<file path="src/rtl/pipeline_ctrl_pkg.sv">
// Shared types for the pipeline stall/flush sequencer: ID control-mux select
// and the sequencer's wait-state encoding.
package controlmux;
  typedef enum logic {
    norm = 1'b0,
    zero = 1'b1
  } controlmux_sel_t;
endpackage

package rv32i_types;
  typedef enum logic [1:0] {
    RUN     = 2'b00,
    WAIT_I  = 2'b01,
    WAIT_D  = 2'b10,
    WAIT_ID = 2'b11
  } pipe_ctrl_state_t;
endpackage

</file>
<file path="src/rtl/pipeline_ctrl_if.sv">
// Hazard/memory-status inputs and stage-control outputs of pipeline_ctrl.
// The datapath side drives through master; the sequencer uses slave.
interface pipeline_ctrl_if;
  import rv32i_types::*;
  import controlmux::*;

  logic             ld_use_stall_i;
  logic             imem_req_i;
  logic             imem_resp_i;
  logic             dmem_req_i;
  logic             dmem_resp_i;
  logic             br_mispredict_i;
  logic             IF_PC_write_o;
  logic             IF_ID_write_o;
  logic             ID_EX_write_o;
  logic             EX_MEM_write_o;
  logic             MEM_WB_write_o;
  logic             IF_ID_flush_o;
  logic             ID_EX_flush_o;
  controlmux_sel_t  ID_controlmux_sel_o;
  pipe_ctrl_state_t state_o;

  modport master (
    output ld_use_stall_i, imem_req_i, imem_resp_i, dmem_req_i, dmem_resp_i, br_mispredict_i,
    input  IF_PC_write_o, IF_ID_write_o, ID_EX_write_o, EX_MEM_write_o, MEM_WB_write_o,
    input  IF_ID_flush_o, ID_EX_flush_o, ID_controlmux_sel_o, state_o
  );

  modport slave (
    input  ld_use_stall_i, imem_req_i, imem_resp_i, dmem_req_i, dmem_resp_i, br_mispredict_i,
    output IF_PC_write_o, IF_ID_write_o, ID_EX_write_o, EX_MEM_write_o, MEM_WB_write_o,
    output IF_ID_flush_o, ID_EX_flush_o, ID_controlmux_sel_o, state_o
  );
endinterface

</file>
<file path="src/rtl/pipeline_ctrl_sat_counter.sv">
// Saturating up-counter with synchronous clear; holds at all-ones.
module sat_counter #(
  parameter int W = 32
) (
  input  logic         clk,
  input  logic         rst_n,
  input  logic         i_en,
  input  logic         i_clr,
  output logic [W-1:0] o_cnt
);
  logic [W-1:0] r_cnt;

  // count enabled cycles, stopping at the maximum value
  always_ff @(posedge clk or negedge rst_n) begin
    if (!rst_n) begin
      r_cnt <= {W{1'b0}};
    end else if (i_clr) begin
      r_cnt <= {W{1'b0}};
    end else if (i_en && (r_cnt != {W{1'b1}})) begin
      r_cnt <= r_cnt + {{(W-1){1'b0}}, 1'b1};
    end else begin
      r_cnt <= r_cnt;
    end
  end

  assign o_cnt = r_cnt;
endmodule

</file>
<file path="src/rtl/pipeline_ctrl.sv">
// Stall/flush sequencer for the five-stage pipeline: memory waits freeze every
// stage, then mispredict flush, then load-use bubble. Perf counters: PIPE_CTRL_PERF_EN.
module pipeline_ctrl
  import rv32i_types::*;
  import controlmux::*;
#(
  parameter int CNT_W = 32
) (
  input  logic             clk,
  input  logic             rst_n,
  pipeline_ctrl_if.slave   bus
`ifdef PIPE_CTRL_PERF_EN
  ,
  output logic [CNT_W-1:0] stall_cycles_o,
  output logic [CNT_W-1:0] flush_count_o,
  output logic [CNT_W-1:0] ld_use_count_o
`endif
);
  logic             r_i_done;
  logic             r_d_done;
  pipe_ctrl_state_t r_state;
  pipe_ctrl_state_t w_state_nxt;
  logic             w_i_wait;
  logic             w_d_wait;
  logic             w_freeze;

  assign w_i_wait = bus.imem_req_i & ~bus.imem_resp_i & ~r_i_done;
  assign w_d_wait = bus.dmem_req_i & ~bus.dmem_resp_i & ~r_d_done;
  // reset forces the pipeline to advance so outputs read as a plain run cycle
  assign w_freeze = rst_n & (w_i_wait | w_d_wait);

  // wait state is a direct encoding of which memories are stalling
  always_comb begin
    w_state_nxt = RUN;
    case ({w_i_wait, w_d_wait})
      2'b00:   w_state_nxt = RUN;
      2'b10:   w_state_nxt = WAIT_I;
      2'b01:   w_state_nxt = WAIT_D;
      2'b11:   w_state_nxt = WAIT_ID;
      default: w_state_nxt = RUN;
    endcase
  end

  // state register and done flags; a response during a freeze is remembered until advance
  always_ff @(posedge clk or negedge rst_n) begin
    if (!rst_n) begin
      r_state  <= RUN;
      r_i_done <= 1'b0;
      r_d_done <= 1'b0;
    end else if (w_freeze) begin
      r_state  <= w_state_nxt;
      r_i_done <= r_i_done | (bus.imem_resp_i & bus.imem_req_i);
      r_d_done <= r_d_done | (bus.dmem_resp_i & bus.dmem_req_i);
    end else begin
      r_state  <= w_state_nxt;
      r_i_done <= 1'b0;
      r_d_done <= 1'b0;
    end
  end

  assign bus.state_o = r_state;

  // priority: freeze, mispredict flush, load-use bubble, normal advance
  always_comb begin
    bus.IF_PC_write_o       = 1'b1;
    bus.IF_ID_write_o       = 1'b1;
    bus.ID_EX_write_o       = 1'b1;
    bus.EX_MEM_write_o      = 1'b1;
    bus.MEM_WB_write_o      = 1'b1;
    bus.IF_ID_flush_o       = 1'b0;
    bus.ID_EX_flush_o       = 1'b0;
    bus.ID_controlmux_sel_o = norm;
    if (!rst_n) begin
      bus.ID_controlmux_sel_o = norm;
    end else if (w_freeze) begin
      bus.IF_PC_write_o  = 1'b0;
      bus.IF_ID_write_o  = 1'b0;
      bus.ID_EX_write_o  = 1'b0;
      bus.EX_MEM_write_o = 1'b0;
      bus.MEM_WB_write_o = 1'b0;
    end else if (bus.br_mispredict_i) begin
      bus.IF_ID_flush_o       = 1'b1;
      bus.ID_EX_flush_o       = 1'b1;
      bus.ID_controlmux_sel_o = zero;
    end else if (bus.ld_use_stall_i) begin
      bus.IF_PC_write_o       = 1'b0;
      bus.IF_ID_write_o       = 1'b0;
      bus.ID_controlmux_sel_o = zero;
    end else begin
      bus.ID_controlmux_sel_o = norm;
    end
  end

`ifdef PIPE_CTRL_PERF_EN
  logic w_flush_act;
  logic w_ld_use_act;

  assign w_flush_act  = rst_n & ~w_freeze & bus.br_mispredict_i;
  assign w_ld_use_act = rst_n & ~w_freeze & ~bus.br_mispredict_i & bus.ld_use_stall_i;

  sat_counter #(.W(CNT_W)) u_stall_cnt (
    .clk(clk), .rst_n(rst_n), .i_en(w_freeze), .i_clr(1'b0), .o_cnt(stall_cycles_o)
  );
  sat_counter #(.W(CNT_W)) u_flush_cnt (
    .clk(clk), .rst_n(rst_n), .i_en(w_flush_act), .i_clr(1'b0), .o_cnt(flush_count_o)
  );
  sat_counter #(.W(CNT_W)) u_ld_use_cnt (
    .clk(clk), .rst_n(rst_n), .i_en(w_ld_use_act), .i_clr(1'b0), .o_cnt(ld_use_count_o)
  );
`endif
endmodule

</file>
<file path="src/flat_wrapper.sv">
// flat-port wrapper written by rule: the top's interface ports become plain ports
module pipeline_ctrl_flat import rv32i_types::*; import controlmux::*;
#(
  parameter int CNT_W = 32
)
  (clk, rst_n, bus_ld_use_stall_i, bus_imem_req_i, bus_imem_resp_i, bus_dmem_req_i, bus_dmem_resp_i, bus_br_mispredict_i, bus_IF_PC_write_o, bus_IF_ID_write_o, bus_ID_EX_write_o, bus_EX_MEM_write_o, bus_MEM_WB_write_o, bus_IF_ID_flush_o, bus_ID_EX_flush_o, bus_ID_controlmux_sel_o, bus_state_o);
  pipeline_ctrl_if bus_i ();
  input  logic clk;
  input  logic rst_n;
  input wire logic [$bits(bus_i.ld_use_stall_i)-1:0] bus_ld_use_stall_i;
  input wire logic [$bits(bus_i.imem_req_i)-1:0] bus_imem_req_i;
  input wire logic [$bits(bus_i.imem_resp_i)-1:0] bus_imem_resp_i;
  input wire logic [$bits(bus_i.dmem_req_i)-1:0] bus_dmem_req_i;
  input wire logic [$bits(bus_i.dmem_resp_i)-1:0] bus_dmem_resp_i;
  input wire logic [$bits(bus_i.br_mispredict_i)-1:0] bus_br_mispredict_i;
  output wire logic [$bits(bus_i.IF_PC_write_o)-1:0] bus_IF_PC_write_o;
  output wire logic [$bits(bus_i.IF_ID_write_o)-1:0] bus_IF_ID_write_o;
  output wire logic [$bits(bus_i.ID_EX_write_o)-1:0] bus_ID_EX_write_o;
  output wire logic [$bits(bus_i.EX_MEM_write_o)-1:0] bus_EX_MEM_write_o;
  output wire logic [$bits(bus_i.MEM_WB_write_o)-1:0] bus_MEM_WB_write_o;
  output wire logic [$bits(bus_i.IF_ID_flush_o)-1:0] bus_IF_ID_flush_o;
  output wire logic [$bits(bus_i.ID_EX_flush_o)-1:0] bus_ID_EX_flush_o;
  output wire logic [$bits(bus_i.ID_controlmux_sel_o)-1:0] bus_ID_controlmux_sel_o;
  output wire logic [$bits(bus_i.state_o)-1:0] bus_state_o;
  assign bus_i.ld_use_stall_i = bus_ld_use_stall_i;
  assign bus_i.imem_req_i = bus_imem_req_i;
  assign bus_i.imem_resp_i = bus_imem_resp_i;
  assign bus_i.dmem_req_i = bus_dmem_req_i;
  assign bus_i.dmem_resp_i = bus_dmem_resp_i;
  assign bus_i.br_mispredict_i = bus_br_mispredict_i;
  assign bus_IF_PC_write_o = bus_i.IF_PC_write_o;
  assign bus_IF_ID_write_o = bus_i.IF_ID_write_o;
  assign bus_ID_EX_write_o = bus_i.ID_EX_write_o;
  assign bus_EX_MEM_write_o = bus_i.EX_MEM_write_o;
  assign bus_MEM_WB_write_o = bus_i.MEM_WB_write_o;
  assign bus_IF_ID_flush_o = bus_i.IF_ID_flush_o;
  assign bus_ID_EX_flush_o = bus_i.ID_EX_flush_o;
  assign bus_ID_controlmux_sel_o = bus_i.ID_controlmux_sel_o;
  assign bus_state_o = bus_i.state_o;
  pipeline_ctrl #(.CNT_W(CNT_W)) u_core (.clk(clk), .rst_n(rst_n), .bus(bus_i));
endmodule
</file>
<file path="config.mk">
export PLATFORM = ihp-sg13g2
export DESIGN_NAME = pipeline_ctrl_flat
export DESIGN_NICKNAME = d
export VERILOG_FILES = /design/src/rtl/pipeline_ctrl_pkg.sv /design/src/rtl/pipeline_ctrl_if.sv /design/src/rtl/pipeline_ctrl_sat_counter.sv /design/src/rtl/pipeline_ctrl.sv /design/src/flat_wrapper.sv
export SDC_FILE = /design/constraint.sdc
export NUM_CORES = 1
export LEC_CHECK = 0
export ABC_AREA = 1
export BUFFER_PORTS_ARGS = -buffer_cell sg13g2_buf_1
export CORE_AREA = 18 18 81 84
export CTS_CLUSTER_SIZE = 6
export DETAILED_ROUTE_END_ITERATION = 7
export DIE_AREA = 0 0 99 102
export GPL_TIMING_DRIVEN = 0
export PLACE_DENSITY = 0.32
export SYNTH_ARGS = -nofsm -noshare
export SYNTH_HDL_FRONTEND = slang
export SYNTH_SLANG_ARGS = --single-unit
</file>
<file path="constraint.sdc">
create_clock -name clk -period 0.85 [get_ports clk]
set_clock_uncertainty 0.15 [all_clocks]
set_input_delay 0.085 -clock clk [delete_from_list [all_inputs] [get_ports clk]]
set_output_delay 0.085 -clock clk [all_outputs]
set_load 0.01 [all_outputs]
</file>
# [After elaboration in Yosys (flattened, before gate mapping)]
# Cells that the tools add are included.
[op_classes] div=0 n_addsub=0 bitwise_logic=14 shifts=0 n_mul=0 n_eq_ne=3 n_mux=16 reduce_logical=1 n_lt_le_gt_ge=0
[ops] op="two-way mux 1 bit" n=15
[ops] op="case mux 2 bit (4 select lines)" n=1
[ops] op="AND 1 bit" n=7
[ops] op="equality test 2 bit (second input constant)" n=2
[ops] op="NOT 1 bit" n=4
[ops] op="OR 1 bit" n=3
[ops] op="equality test 2 x 1 -> 1 bit (second input constant)" n=1
[ops] op="zero test 2 bit" n=1
[word_totals] latch_bits=0 mem_bits_rw=0 input_bits=8 rom_bits=0 word_cells=37 output_inout_bits=10 regBits=4 mem_count=0

# [Longest topological paths before layout]
# Gate-level depths: netlist of run 1.
[logic_depth] ltp_word=7 ltp_mapped=5 mapped_depth_nobuf=5

# [Least setup slack after synthesis of run 1]
# OpenSTA, ideal clock, no wires.
[synth_timing] path_kind="register -> output" from="register u_core.r_i_done" to="output bus_IF_ID_flush_o" stages_incl_launch_ff=6 required_ns=0.615 arrival_ns=0.584 path_buffers=1 slack_ns=0.031 path_cell_list="dfrbpq_1 > inv_2 > nand3_1 > nand3_1 > nor2_1 > buf_1"
[synth_via] elab_chain_cells=6
[synth_rtl] item="start, declared" line_no="pipeline_ctrl.sv:19" text="logic r_i_done;"
[synth_rtl] item="start signal, assigned" line_no="pipeline_ctrl.sv:52" text="r_i_done <= r_i_done | (bus.imem_resp_i & bus.imem_req_i);"
[synth_rtl] item="NOT 1 bit" line_no="pipeline_ctrl.sv:27" text="assign w_i_wait = bus.imem_req_i & ~bus.imem_resp_i & ~r_i_done;"
[synth_rtl] item="AND 1 bit" line_no="pipeline_ctrl.sv:27"
[synth_rtl] item="OR 1 bit" line_no="pipeline_ctrl.sv:30" text="assign w_freeze = rst_n & (w_i_wait | w_d_wait);"
[synth_rtl] item="AND 1 bit" line_no="pipeline_ctrl.sv:30"
[synth_rtl] item="two-way mux 1 bit (2 in a row)"
[synth_rtl] item="end, declared" line_no="flat_wrapper.sv:21" text="output wire logic [$bits(bus_i.IF_ID_flush_o)-1:0] bus_IF_ID_flush_o;"
# No other way between the ends.

# [Worst setup path in the final report of run 1]
[layout_timing] from="register u_core.r_i_done" to="output bus_ID_EX_write_o"
[layout_via] elab_chain_cells=6
[layout_rtl] item="NOT 1 bit" line_no="pipeline_ctrl.sv:27"
[layout_rtl] item="AND 1 bit" line_no="pipeline_ctrl.sv:27"
[layout_rtl] item="OR 1 bit" line_no="pipeline_ctrl.sv:30"
[layout_rtl] item="AND 1 bit" line_no="pipeline_ctrl.sv:30"
[layout_rtl] item="two-way mux 1 bit" line_no="pipeline_ctrl.sv:75" text="end else if (w_freeze) begin"
[layout_rtl] item="two-way mux 1 bit" line_no="pipeline_ctrl.sv:73" text="if (!rst_n) begin"
[layout_rtl] item="end, declared" line_no="flat_wrapper.sv:18" text="output wire logic [$bits(bus_i.ID_EX_write_o)-1:0] bus_ID_EX_write_o;"
# No other way between the ends.

==> impl_metrics.tcl, run 1 <==
set metrics [dict create \
    wl_metal3_um 465 \
    path_max_fanout 4 \
    p_leak_nw 210 \
    endpoint_kind "output port" \
    netlist_area_um2 397 \
    p_sw_uw 92.5 \
    synth_xor_area_share_pct 0 \
    postPlaceCellArea_um2 521 \
    fillers 313 \
    start_util_pct 9.91 \
    gr-usage-metal4_pct 0 \
    crit_family "simple AND/OR/NAND/NOR gates" \
    dieHeight_um 102 \
    via_per_inst 4.09 \
    worst_slew_pin_slew_ns 0.201 \
    irDropWorstVdd_mv 4.31 \
    post-route-util_pct 15.4 \
    p_int_uw 370 \
    cap_viol_max_count 0 \
    post-route-period-util_pct 118 \
    vias 217 \
    regArea_um2 200 \
    synth-simple-area-share_pct 28.8 \
    synth_comb_area_leader "simple AND/OR/NAND/NOR gates" \
    syn_inst 28 \
    io_pins 18 \
    arrival_ns 0.77 \
    rsz0062_at_grt "true" \
    path_cells "inv_2, nand3_1, nand2_2, nand2_2, buf_1, buf_2" \
    synth_compound_area_share_pct 6.85 \
    synthToLayoutAreaGrowth_pct 55.7 \
    synth-seq-area-share_pct 49.3 \
    synthMuxAreaShare_pct 0 \
    status "finished with violations" \
    multi_input_area_um2 158 \
    first_pass_iters 2 \
    grt_max_degree 9 \
    antenna_found_initial 0 \
    clkLatencyLatePin_ns 0.14 \
    stdcell_count 53 \
    gp_congestion 0.526 \
    wl_per_cell_um 20.2 \
    place_inst 45 \
    drv_fanout 0 \
    p_seq_share_pct 57.7 \
    maxSlewViolCount 0 \
    drive_above_1_share_pct 45.3 \
    core_area_um2 4010 \
    layout_commonest_cell "buf_1" \
    grt_pass1_wl_um 1660 \
    fin_nets 63 \
    fmax_mhz 999 \
    setup_viol 10 \
    grt_usage_pct 1.68 \
    syn_nets 36 \
    numClockSinks 4 \
    cp_common_cell "nand2_2" \
    crit_type "register to output port" \
    cts_tree "done" \
    grt.metal2_usage_pct 4.18 \
    critPathRequiredTime_ns 0.61 \
    dr_wl_metal4_um 0 \
    synth_cell_types 10 \
    dieArea_um2 10100 \
    drc 0 \
    final_cell_mix "18 x buf_1, 11 x buf_2, 5 x nor2_2" \
    path_buf_inv 3 \
    min_period_ns 1.00 \
    swShare_pct 20.0 \
    ys.warnings.count 1 \
    hp-class "input port to register" \
    taps 0 \
    grt_pass1_vias 261 \
    violations "negative setup slack" \
    fin_ws_ns -0.151 \
    ant_nets 0 \
    use_metal3_pct 2.68 \
    crit_slowest_cell "dfrbpq_2" \
    diodes 0 \
    wl_um 1070 \
    fin_area_um2 619 \
    start_kind "register" \
    overflow 0 \
    io_buffers 17 \
    p_comb_share_pct 16.9 \
    cts_made_buffers 3 \
    hold_viol 0 \
    grt-busiest-layer "Metal2" \
    slew_headroom_pct 92.0 \
    metal2_length_um 608 \
    rows 17 \
    cp_slowest_stage_delay_ns 0.18 \
    drt_iter0_markers 15 \
    cts_buffer_depth 2 \
    synth-seq-cells 4 \
    power_frac_clock_pct 25.4 \
    h-tree-depth 1 \
    cts_root_buf "buf_2" \
    whs_ns 0.0214 \
    power_density_nw_per_um2 747 \
    fp.dieW_um 99 \
    path_clk_slew_ns 0.03 \
    synth_area_per_cell_um2 14.2 \
]
==> power by group through the flow <==
stage	clock [mW]	sequential, mW	combinational [mW]
after global routing	0.135	0.267	0.0897
final	0.117	0.267	0.0782
after detailed placement	0	0.268	0.0657
after global placement	0	0.268	0.0657
after CTS	0.124	0.265	0.0761
after floorplan	0	0.269	0.0313
==> kinds of logic (layout without fill, tap and decap cells) <==
group                  count (synthesis)  count (layout)
buffers and inverters                  9              34
DFF                                    4               4
and+or+nand+nor                       12              12
AOI/OAI and AO/OA                      3               3
==> per-stage QoR <==
| step | setup TNS, ns | worst slack, ns | total power, mW |
|---|---|---|---|
| 2_1_floorplan | 0 | 0.0308 | 0.300 |
| 3_3_place_gp | -0.268 | -0.0750 | 0.334 |
| 3_5_place_dp | -0.283 | -0.0782 | 0.334 |
| 4_1_cts | -1.45 | -0.199 | 0.465 |
| 5_1_grt | -1.88 | -0.241 | 0.492 |
| 6_report | -1.04 | -0.151 | 0.462 |
==> repair_timing <==
action	4_1_cts	5_1_grt
endpoints found under the hold margin	1	0
pin swaps	3	4
resized for setup	7	8
endpoints found under the setup margin	8	10
setup buffers	5	2
==> synth_stat cells <==
cell	number	area share, %
inv_2	2	3.7
inv_1	3	4.1
dfrbpq_1	4	49
and3_1	1	3.2
a21oi_1	3	6.8
buf_1	4	7.3
nor2_2	2	5.5
nand2_2	3	8.2
nand3_1	2	4.6
nor2_1	4	7.3
==> final cells by class <==
cell class | instances | share of cell area (%)
sequential | 4 | 32.3
timing repair buffer | 22 | 28.2
multi-input combinational | 15 | 25.5
inverter | 5 | 4.99
buffer | 4 | 4.69
clock buffer | 3 | 4.40
==> worst paths after layout <==
kind / from / end / slack, ns / depth (start not counted)
worst max-delay path: u_core.r_i_done / bus_ID_EX_write_o / -0.15 / 6
worst min-delay path: bus_imem_resp_i / u_core.r_i_done / 0.02 / 3
max in group asynchronous: rst_n / u_core.bus.state_o[1] / 0.40 / 1
worst min register to register: u_core.r_d_done / u_core.r_d_done / 0.16 / 2
worst max register to register: u_core.r_i_done / u_core.r_d_done / -0.03 / 6
min in group asynchronous: rst_n / u_core.r_i_done / 0.13 / 1
==> sequential cells by signal, summed over array words and instances, names as in the netlist <==
register,count
u_core.r_i_done,1
u_core.r_d_done,1
u_core.bus.state_o,2
==> tightest hold or removal path: stages <==
cell,delay [ns]
buf_1,0.07
a21oi_1,0.09
nor2_2,0.04
==> per-layer routing <==
layer / up-vias / share of wire [%]
Metal1: 135 / -
Metal3: 0 / 43
Metal4: 0 / 0
Metal2: 82 / 57
Metal5: - / 0
Power figures use the tool's default switching activity.
==> run 2, diff against run 1 <==
Settings changed: SKIP_LAST_GASP set to 1.
==> impl_metrics.tcl, run 2 (synthesis gave the netlist of run 1 again) <==
set metrics [dict create \
    status "finished with violations" \
    violations "negative setup slack" \
    p_leak_nw 210 \
    wl_um 1080 \
    grt_pass1_wl_um 1580 \
    crit_slowest_cell "dfrbpq_2" \
    ant_nets 0 \
    fmax_mhz 998 \
    io_pins 18 \
    grt_max_degree 9 \
    via_per_inst 4.00 \
    start_util_pct 9.91 \
    cts_buffer_depth 2 \
    worst_slew_pin_slew_ns 0.201 \
    fin_ws_ns -0.152 \
    antenna_found_initial 0 \
    hold_viol 0 \
    reg2regPathDepth 7 \
    rsz0062_at_grt "true" \
    hold_depth 3 \
    crit_type "register to output port" \
    layout_commonest_cell "buf_1" \
    setup_viol 10 \
    preCtsSetupSlack_ns -0.0782 \
    cap_viol_max_count 0 \
    cp_slowest_stage_delay_ns 0.18 \
    core_area_um2 4010 \
    drc 0 \
    maxSlewViolCount 0 \
    grt_pass1_vias 245 \
    dieArea_um2 10100 \
    dieHeight_um 102 \
    rows 17 \
    endpoint_kind "output port" \
    h-tree-depth 1 \
    worst-path-stages 6 \
    largest_register_ffs 2 \
    vias 216 \
    fp.dieW_um 99 \
    wl_metal3_um 464 \
    dr_wl_metal4_um 0 \
    taps 0 \
    slew_headroom_pct 92.0 \
    hp-class "input port to register" \
    gp_congestion 0.526 \
    grt_usage_pct 1.63 \
    path_clk_slew_ns 0.03 \
    crit_family "simple AND/OR/NAND/NOR gates" \
    cts_made_buffers 3 \
    drv_fanout 0 \
    diodes 0 \
    final_cell_mix "21 x buf_1, 9 x buf_2, 5 x nor2_2" \
    post-route-period-util_pct 118 \
    drive_above_1_share_pct 40.7 \
    path_cells "inv_2, nand3_1, nand2_2, nand2_2, buf_1, buf_1" \
    arrival_ns 0.77 \
    io_buffers 17 \
    dr.max_layer_used "Metal3" \
    synthToLayoutAreaGrowth_pct 56.6 \
    cts_tree "done" \
    min_period_ns 1.00 \
    metal2_length_um 614 \
    cts_root_buf "buf_2" \
    numClockSinks 4 \
    fin_nets 64 \
    power_density_nw_per_um2 743 \
    first_pass_iters 2 \
    clkLatencyLatePin_ns 0.14 \
    overflow 0 \
    start_kind "register" \
    path_max_fanout 4 \
    irDropWorstVdd_mv 4.31 \
    path_buf_inv 3 \
    whs_ns 0.0212 \
    critPathRequiredTime_ns 0.61 \
    drt_iter0_markers 13 \
    wl_per_cell_um 20.0 \
]
[run 2: changes by cell type in the layout (fill, tap and decap cells not counted), sizes merged]
cell  change
buf       +1
[run 2: worst min-delay path, cell delays in order]
cell and delay (ns):
buf_1 0.07, a21oi_1 0.09, nor2_2 0.04
[run 2: final cells by class]
cell class | instances | area (um^2)
repair buffers | 23 | 178
clock buffers | 3 | 27.2
plain buffers | 4 | 29.0
fillers | 312 | 3390
multi-input cells | 15 | 158
inverters | 5 | 30.8
flip-flops and latches | 4 | 200
[run 2: stage by stage]
stage / cells / power (mW) / instance area [um^2] / util [%] / setup TNS, ns
5_1_grt: 54 / 0.491 / 622 / 15.5 / -1.98
2_1_floorplan: 28 / 0.300 / 397 / - / 0
4_1_cts: 53 / 0.463 / 591 / 14.8 / -1.49
3_5_place_dp: 45 / 0.334 / 521 / 13.0 / -0.283
6_report: 54 / 0.463 / 622 / 15.5 / -1.15
3_3_place_gp: 45 / 0.334 / 521 / 13.0 / -0.268
[run 2: final timing paths]
kind,from,endpoint,slack (ns)
worst max register to register,u_core.r_i_done,u_core.r_d_done,-0.08
worst max-delay path,u_core.r_i_done,bus_MEM_WB_write_o,-0.15
worst min-delay path,bus_imem_resp_i,u_core.r_i_done,0.02
min in group asynchronous,rst_n,u_core.r_i_done,0.13
max in group asynchronous,rst_n,u_core.bus.state_o[1],0.40
worst min register to register,u_core.r_d_done,u_core.r_d_done,0.16
[run 2: layer usage]
metal | track usage (%) | vias to the layer above
Metal2 | 4.09 | 79
Metal1 | - | 137
Metal4 | 0 | 0
Metal3 | 2.56 | 0
Metal5 | 0 | -
[run 2: power breakdown]
| group | internal [mW] | switching (mW) |
|---|---|---|
| Clock | 0.0688 | 0.0485 |
| Sequential | 0.265 | 0.00166 |
| Combinational | 0.0353 | 0.0430 |
[run 2: timing repair]
action                                  in CTS  in global routing
setup buffers                                5                  2
hold endpoints to repair                     1                  0
resized for setup                            4                  8
pin swaps                                    3                  4
endpoints found under the setup margin       8                 10
==> run 3, diff against run 2 <==
--- a/config.mk
+++ b/config.mk
@@ -9,6 +9,6 @@
 export BUFFER_PORTS_ARGS = -buffer_cell sg13g2_buf_1
-export CORE_AREA = 18 18 81 84
+export CORE_AREA = 22 22 85 88
 export CTS_CLUSTER_SIZE = 6
 export DETAILED_ROUTE_END_ITERATION = 7
-export DIE_AREA = 0 0 99 102
+export DIE_AREA = 0 0 107 110
 export GPL_TIMING_DRIVEN = 0
@@ -18,2 +18,3 @@
 export SYNTH_HDL_FRONTEND = slang
+export SYNTH_HIERARCHICAL = 1
 export SYNTH_SLANG_ARGS = --single-unit
--- a/constraint.sdc
+++ b/constraint.sdc
@@ -4,2 +4,2 @@
 set_output_delay 0.085 -clock clk [all_outputs]
-set_load 0.01 [all_outputs]
+set_load 0.005 [all_outputs]
==> impl_metrics.tcl, run 3 <==
set metrics [dict create \
    numClockSinks 4 \
    first_pass_iters 2 \
    rsz0062_at_grt "true" \
    final_cell_mix "20 x buf_1, 7 x buf_2, 4 x inv_1, 4 x nor2_1, 3 x dfrbpq_1" \
    endpoint_kind "output port" \
    dieHeight_um 110 \
    dp_hpwl_um 967 \
    tns_ns -1.13 \
    maxSlewViolCount 0 \
    rows 17 \
    fin_nets 62 \
    p_leak_nw 214 \
    fin_total_pwr_uw 449 \
    synth_area_leader_cell "dfrbpq_1" \
    syn_nets 37 \
    post-route-util_pct 14.7 \
    clkLatencyLatePin_ns 0.14 \
    reg2regPathDepth 6 \
    wl_per_cell_um 21.5 \
    hp-start "bus_dmem_req_i" \
    fin_area_um2 593 \
    path_max_fanout 4 \
    crit_type "register to output port" \
    taps 0 \
    cts_tree "done" \
    fillers 320 \
    min_period_ns 1.01 \
    hold_viol 0 \
    io_pins 18 \
    grt_pass1_wl_um 1760 \
    overflow 0 \
    drc 0 \
    ys.warnings.count 4 \
    cap_viol_max_count 0 \
    hp-class "input port to register" \
    grt_usage_pct 1.59 \
    postPlaceCellArea_um2 530 \
    worstHoldEndpoint "u_core/r_d_done" \
    r2r-end "u_core/r_d_done" \
    reg2reg_from "u_core/r_i_done" \
    gp_congestion 0.511 \
    use_metal3_pct 2.48 \
    synthToLayoutAreaGrowth_pct 46.0 \
    ys_top_cells_by_area "dfrbpq_1 48%, buf_1 7.1%, nor2_1 7.1%" \
    path_clk_slew_ns 0.03 \
    rrSetupSlack_ns -0.06 \
    core_area_um2 4040 \
    gr-usage-metal4_pct 0 \
    synthTopCellsByCount "4 x buf_1, 4 x dfrbpq_1, 4 x inv_1, 4 x nor2_1, 3 x a21oi_1" \
    post-route-period-util_pct 119 \
    cts_buffer_depth 2 \
    drv_fanout 0 \
    cts_made_buffers 3 \
    wl_um 1120 \
    h-tree-depth 1 \
    fmax_mhz 987 \
    irDropWorstVdd_mv 0.795 \
    cts_root_buf "buf_2" \
    largest_register_ffs 2 \
    place_inst 46 \
    layout_commonest_cell "buf_1" \
    hold_depth 3 \
    dieArea_um2 11800 \
    slew_headroom_pct 91.5 \
    vias 218 \
    worst_slew_pin_slew_ns 0.214 \
    status "finished with violations" \
    grt_max_degree 9 \
    synth.top_cell.area_share_pct 48.2 \
    drt_iter0_markers 16 \
    synth-seq-area-share_pct 48.2 \
    grt_pass1_vias 252 \
    synth_area_per_cell_um2 14.0 \
    via_per_inst 4.19 \
    drive_above_1_share_pct 30.8 \
    hold_buffers 0 \
    synth_cell_types 11 \
    io_buffers 17 \
    start_kind "register" \
    netlist_area_um2 406 \
    stdcell_count 52 \
    violations "negative setup slack" \
    diodes 0 \
    synth-seq-cells 4 \
    power_density_nw_per_um2 757 \
    ant_nets 0 \
    fin_ws_ns -0.163 \
    ys.flop_type "dfrbpq_1" \
    critPathRequiredTime_ns 0.61 \
    fp.dieW_um 107 \
    grt-busiest-layer "Metal2" \
    syn_inst 29 \
    setup_viol 10 \
    grt.metal2_usage_pct 4.04 \
    start_util_pct 10.1 \
    arrival_ns 0.78 \
    antenna_found_initial 0 \
]
[run 3: worst max-delay path by stage]
| stage | from | endpoint | slack, ns | cells after the start |
|---|---|---|---|---|
| 2_1_floorplan | u_core/r_i_done | bus_ID_EX_write_o | 0.08 | 5 |
| 3_3_place_gp | u_core/r_i_done | bus_ID_EX_write_o | -0.07 | 6 |
| 3_5_place_dp | u_core/r_i_done | bus_ID_EX_write_o | -0.09 | 6 |
| 4_1_cts | u_core/r_i_done | bus_ID_EX_write_o | -0.18 | 6 |
| 5_1_grt | u_core/r_i_done | bus_MEM_WB_write_o | -0.25 | 6 |
| 6_report | u_core/r_i_done | bus_ID_EX_write_o | -0.16 | 6 |
[run 3: critical path, cell delays in order (launching register included)]
cell	delay [ns]
dfrbpq_2	0.18
inv_2	0.03
nand3_1	0.13
nand2_2	0.07
nand2_2	0.07
buf_1	0.08
buf_2	0.07
[run 3: per-stage QoR]
stage / setup slack (ns) / hold WS [ns]
5_1_grt: -0.253 / 0.0303
2_1_floorplan: 0.0775 / 0.0320
6_report: -0.163 / 0.0129
3_5_place_dp: -0.0906 / 0.148
3_3_place_gp: -0.0712 / 0.149
4_1_cts: -0.182 / 0.0113
[run 3: kinds of logic (layout without fill, tap and decap cells)]
logic type / after synthesis / after routing / synth area share [%]
AND/OR/NAND/NOR: 12 / 12 / 29.0
AO/OA/AOI/OAI: 3 / 3 / 6.70
flip-flops: 4 / 4 / 48.2
buffers and inverters: 10 / 33 / 16.1
[run 3: area by class of cell]
class,instances,area (um^2),share of cell area [%]
sequential,4,198,33.3
timing repair buffer,20,152,25.7
multi-input combinational,15,151,25.4
inverter,6,36.3,6.12
buffer,4,29.0,4.89
clock buffer,3,27.2,4.59
[run 3: where the power goes]
group | total [mW] | internal (mW) | switching [mW]
sequential | 0.266 | 0.265 | 0.00153
clock | 0.116 | 0.0688 | 0.0471
combinational | 0.0672 | 0.0314 | 0.0358
[run 3: per-layer routing]
metal   share of wire [%]  up-vias  wire length [um]
Metal5                  0        -                 0
Metal3                 47        0               522
Metal2                 53       84               597
Metal4                  0        0                 0
Metal1                  -      134                 -
[run 3: timing repair]
action,4_1_cts,5_1_grt
pin swaps,4,0
setup buffers,3,1
gates resized for setup,5,1
setup endpoints to repair,10,10
